File: src/rtl/song_guide_ctrl.sv
// Song guide sequencer: walks the song ROM and drives the LED guide note,
// in auto (beat-timed) or learn (wait-for-key, hit/miss counting) mode.
module song_guide_ctrl #(
  parameter int ADDR_W        = 6,
  parameter int CLK_PER_BEAT  = 25000000,
  parameter int GAP_CYCLES    = 2500000,
  parameter int TIMEOUT_BEATS = 8
) (
  input  logic              clk,
  input  logic              rst,
  input  logic              start,
  input  logic              stop,
  input  logic              mode,
  output logic [ADDR_W-1:0] rom_addr,
  input  logic [3:0]        rom_note,
  input  logic [3:0]        rom_dur,
  input  logic [6:0]        key_in,
  output logic [3:0]        song_note,
  output logic              playing,
  output logic              done,
  output logic [7:0]        hit_count,
  output logic [7:0]        miss_count
);

  localparam int CYC_MAX  = (CLK_PER_BEAT > GAP_CYCLES) ? CLK_PER_BEAT : GAP_CYCLES;
  localparam int CYC_W    = $clog2(CYC_MAX + 1);
  localparam int BEAT_MAX = (TIMEOUT_BEATS > 15) ? TIMEOUT_BEATS : 15;
  localparam int BEAT_W   = $clog2(BEAT_MAX + 1);

  localparam logic [2:0] S_IDLE   = 3'd0;
  localparam logic [2:0] S_LOAD   = 3'd1;
  localparam logic [2:0] S_READ   = 3'd2;
  localparam logic [2:0] S_PLAY   = 3'd3;
  localparam logic [2:0] S_GAP    = 3'd4;
  localparam logic [2:0] S_FINISH = 3'd5;

  logic [2:0]        state;
  logic              mode_r;
  logic [6:0]        key_prev;
  logic [CYC_W-1:0]  cyc_cnt;
  logic [BEAT_W-1:0] beat_cnt;
  logic [BEAT_W-1:0] beat_lim;

  logic [3:0] rd_note;
  logic [3:0] rd_dur;
  logic [6:0] note_onehot;
  logic       learn_note;
  logic       hit;
  logic       beat_end;
  logic       last_beat;
  logic       gap_end;

  always_comb begin
    rd_note = (rom_note <= 4'd7) ? rom_note : 4'd0;
    rd_dur  = (rom_dur == 4'd0) ? 4'd1 : rom_dur;
    note_onehot = '0;
    for (int unsigned i = 1; i <= 7; i++) begin
      if (song_note == 4'(i)) note_onehot[3'(7 - i)] = 1'b1;
    end
    // song_note is non-zero only for real notes, so it doubles as the "key-checked" flag
    learn_note = mode_r && (song_note != 4'd0);
    hit        = learn_note && (key_in == note_onehot) && ((key_prev & note_onehot) == '0);
    beat_end   = (cyc_cnt == CYC_W'(CLK_PER_BEAT - 1));
    last_beat  = (beat_cnt == beat_lim - BEAT_W'(1));
    gap_end    = (cyc_cnt == CYC_W'(GAP_CYCLES - 1));
  end

  assign done = (state == S_FINISH);

  always_ff @(posedge clk) begin
    if (rst) begin
      state      <= S_IDLE;
      mode_r     <= 1'b0;
      key_prev   <= '0;
      cyc_cnt    <= '0;
      beat_cnt   <= '0;
      beat_lim   <= '0;
      rom_addr   <= '0;
      song_note  <= '0;
      playing    <= 1'b0;
      hit_count  <= '0;
      miss_count <= '0;
    end else begin
      key_prev <= key_in;
      if (stop && state != S_IDLE) begin
        state     <= S_IDLE;
        song_note <= '0;
        playing   <= 1'b0;
      end else begin
        case (state)
          S_IDLE: begin
            if (start && !stop) begin
              rom_addr   <= '0;
              hit_count  <= '0;
              miss_count <= '0;
              mode_r     <= mode;
              playing    <= 1'b1;
              state      <= S_LOAD;
            end
          end
          S_LOAD: state <= S_READ;
          S_READ: begin
            if (rom_note == 4'hF) begin
              song_note <= '0;
              playing   <= 1'b0;
              state     <= S_FINISH;
            end else begin
              song_note <= rd_note;
              beat_lim  <= (mode_r && rd_note != 4'd0) ? BEAT_W'(TIMEOUT_BEATS) : BEAT_W'(rd_dur);
              beat_cnt  <= '0;
              cyc_cnt   <= '0;
              state     <= S_PLAY;
            end
          end
          S_PLAY: begin
            if (hit || (beat_end && last_beat)) begin
              if (hit)
                hit_count <= hit_count + {7'd0, hit_count != 8'hFF};
              else if (learn_note)
                miss_count <= miss_count + {7'd0, miss_count != 8'hFF};
              song_note <= '0;
              cyc_cnt   <= '0;
              state     <= S_GAP;
            end else if (beat_end) begin
              cyc_cnt  <= '0;
              beat_cnt <= beat_cnt + BEAT_W'(1);
            end else begin
              cyc_cnt <= cyc_cnt + CYC_W'(1);
            end
          end
          S_GAP: begin
            if (gap_end) begin
              if (rom_addr == '1) begin
                playing <= 1'b0;
                state   <= S_FINISH;
              end else begin
                rom_addr <= rom_addr + ADDR_W'(1);
                state    <= S_LOAD;
              end
            end else begin
              cyc_cnt <= cyc_cnt + CYC_W'(1);
            end
          end
          S_FINISH: state <= S_IDLE;
          default:  state <= S_IDLE;
        endcase
      end
    end
  end

endmodule

File: config.mk
export PLATFORM = asap7
export DESIGN_NAME = song_guide_ctrl
export DESIGN_NICKNAME = d
export VERILOG_FILES = /design/src/rtl/song_guide_ctrl.sv
export SDC_FILE = /design/constraint.sdc
export NUM_CORES = 1
export LEC_CHECK = 0
export BUFFER_PORTS_ARGS = -buffer_cell BUFx2_ASAP7_75t_R
export CAP_MARGIN = 20
export CORE_ASPECT_RATIO = 0.6
export CORE_MARGIN = 1
export CORE_UTILIZATION = 46
export CORNER = TC
export DETAILED_ROUTE_END_ITERATION = 7
export PLACE_DENSITY = 0.77
export REMOVE_ABC_BUFFERS = 1
export SLEW_MARGIN = 20
export SYNTH_ARGS = -nofsm -noshare
export SYNTH_HDL_FRONTEND = slang
export SYNTH_SLANG_ARGS = --single-unit
File: constraint.sdc
# times in ps, capacitances in fF
create_clock -name clk -period 981 [get_ports clk]
set_clock_uncertainty 20 [all_clocks]
set_input_delay 98.1 -clock clk [delete_from_list [all_inputs] [get_ports clk]]
set_output_delay 98.1 -clock clk [all_outputs]
set_load 2 [all_outputs]
==> impl_metrics.toml <==
[die]
ios = 48
fp.coreArea_um2 = 127
num_rows = 32
die_h_um = 10.9
die_area_um2 = 182
die_w_um = 16.8
start_util_pct = 47.4

[setup_path]
crit_fanout = 18
cp.arrival_ps = 515
endpoint_kind = "register"
worst-path-buf-inv = 0
slowest_delay_ps = 75
crit_chain = "OR5x1 -> OR2x2 -> OR5x1 -> OR3x1 -> OA31x2 -> OA22x2 -> OR4x1 -> AO32x1"
cp-start-kind = "register"
crit_family = "simple AND/OR/NAND/NOR gates"
crit_top_cell = "OR5x1"
required_ps = 1021
cpMaxStageDelayCell = "DFFHQNx1"
critPathKind = "register to register"

[clock_tree]
clk_latency_ps = 64
clk_pin_slew_ps = 24
cts_max_path_buffers = 2
clockRootBuffer = "BUFx4"
post_cts_resized = 0
cts_tree = "built"
holdBufCountCts = 0
cts_buffers = 9
postCtsSetupBuffers = 0
cts_sinks = 70
htree_levels = 3

[timing]
setup_viol_count_final = 0
tightest_slew_ps = 241
fmax_mhz = 2100
fin_crit_sh_pct = 48.4
min_period_ps = 475
rsz0062_at_grt = "no"
drv_slew = 0
setup_ws_ps = 506
relSlewSlack_pct = 24.6
setup_tns_ps = 0
final_hold_viol_count = 0

[synth]
synth_top_area_cell = "DFFHQNx1"
yosys.area.top_type_share_pct = 33.9
ys_seq_elements = 70
synth_ff_type = "DFFHQNx1"
synth.distinct_cells = 32
syn_inst = 497
syn_avg_cell_area_um2 = 0.121
synth_warnings = 1
synthTopCellsByArea = "DFFHQNx1, OR3x1, INVx1, AND2x2, AND3x1"
seq_area_frac_synth_pct = 33.9
synthArstFlopShare_pct = 0
syn_area_um2 = 60.1

[finish]
antennaDiodeCount = 0
nets = 551
final_cell_area_um2 = 65.5
drive_gt1_share_pct = 28.0
area_growth_pct = 8.85

[grt]
grt_max_degree = 38
grt_pass1_wl_um = 1970
grt_use_total_pct = 8.11
grt_overflow_total = 0
grt_pass1_vias = 4193

[job]
max-cap-violations = 0

[place]
gp_congestion = 0.569
dp_hpwl_um = 901
port_buffers = 46
dpl-instance-area_um2 = 63.4
dp_slack_ps = 513

[drt]
wl_m3_um = 495
vias = 4678
m4_length_um = 138
drtPass1Iterations = 3
routed_wl_um = 1200
drc = 0
drt_iter0_drc = 131
routed_via_density = 7.80
ant_nets = 0
routedWlPerCell_um = 2.00
wl_m2_um = 542

[power]
cellLeakagePower_nw = 59.9
p_per_area_nw_per_um2 = 3950
p_total_mw = 0.258
vdd_drop_max_v = 0.00134

[status]
status = "finished, final reports clean"

[hold_path]
holdCritPathClass = "input pin to register"
placed cells by master (no fill, tap or decap), types with 3 or more instances in the layout:
| master | count |
|---|---|
| BUFx2 | 46 |
| OAI21x1 | 12 |
| OR5x1 | 15 |
| AO32x1 | 12 |
| AOI221x1 | 3 |
| OA211x2 | 10 |
| AND2x2 | 30 |
| OR2x2 | 9 |
| AO21x1 | 25 |
| DFFHQNx1 | 70 |
| NOR3x1 | 5 |
| INVx1 | 69 |
| AND4x1 | 9 |
| NAND2x1 | 21 |
| OR4x1 | 25 |
| OR3x1 | 46 |
| AND3x1 | 30 |
| OA21x2 | 18 |
| BUFx4 | 9 |
| XOR2x2 | 5 |
| AOI21x1 | 19 |
| XNOR2x2 | 12 |
| NOR2x1 | 17 |
Yosys cell counts, drive strengths merged, types with 2 or more instances:
| cell | count |
|---|---|
| AND2 | 30 |
| OR5 | 15 |
| NAND2 | 21 |
| BUF | 23 |
| OR3 | 46 |
| XOR2 | 5 |
| AOI21 | 19 |
| AOI221 | 3 |
| INV | 69 |
| XNOR2 | 12 |
| NOR2 | 17 |
| AO32 | 12 |
| OA31 | 2 |
| NOR3 | 5 |
| OR4 | 25 |
| AND3 | 30 |
| DFFHQN | 70 |
| OA21 | 18 |
| OR2 | 9 |
| AND5 | 2 |
| AO22 | 2 |
| NAND3 | 2 |
| OAI21 | 12 |
| AO21 | 25 |
| AND4 | 9 |
| OA211 | 10 |
layer usage:
layer  part of all wire [%]  global-route usage (%)
M3                       41                    12.9
M4                       12                    3.05
M7                        0                       0
M2                       45                    22.2
M5                      2.0                    1.86
M6                        0                       0
flip-flops by register name, indices dropped and copies added (netlist names):
signal      count
rom_addr        6
state           3
cyc_cnt        25
song_note       3
beat_cnt        4
playing         1
beat_lim        4
key_prev        7
miss_count      8
mode_r          1
hit_count       8
path summary, 6_finish.rpt:
path                             startpoint      endpoint  slack, ps  depth (start not counted)
worst max-delay path             cyc_cnt[0]  hit_count[6]        506                          8
worst min-delay path             rom_dur[2]   beat_lim[2]         35                          2
worst max register to register   cyc_cnt[0]  hit_count[6]        506                          8
worst min register to register  rom_addr[5]   rom_addr[5]         39                          1
metrics by stage:
stage               hold slack (ps)  instances  utilization, %
floorplan                      34.2        474               -
global placement               38.4        584            50.0
detailed placement             37.8        584            50.0
CTS                            32.5        600            51.6
global route                   30.9        600            51.6
finish                         34.7        600            51.6
cell type report:
class	count	area (um2)
tie	1	0.0437
sequential	70	20.4
timing repair buffer	46	3.35
fill	643	61.4
tap	64	1.87
clock buffer	13	1.79
multi-input combinational	334	34.7
inverter	69	3.02
clock inverter	3	0.248
report_power, final:
group / switching, mW / internal [mW] / total [mW]
Clock: 0.0322 / 0.0360 / 0.0681
Combinational: 0.0547 / 0.0363 / 0.0910
Sequential: 0.00691 / 0.0923 / 0.0993
Total: 0.0937 / 0.165 / 0.258
logic make-up after synthesis:
family                 synth area share (%)
buffers and inverters                  8.24
flip-flops                             33.9
AND/OR/NAND/NOR                        33.2
XOR/XNOR                               4.53
AO/OA/AOI/OAI                          20.0
other                                0.0727
(Power assumes the default switching activity.)
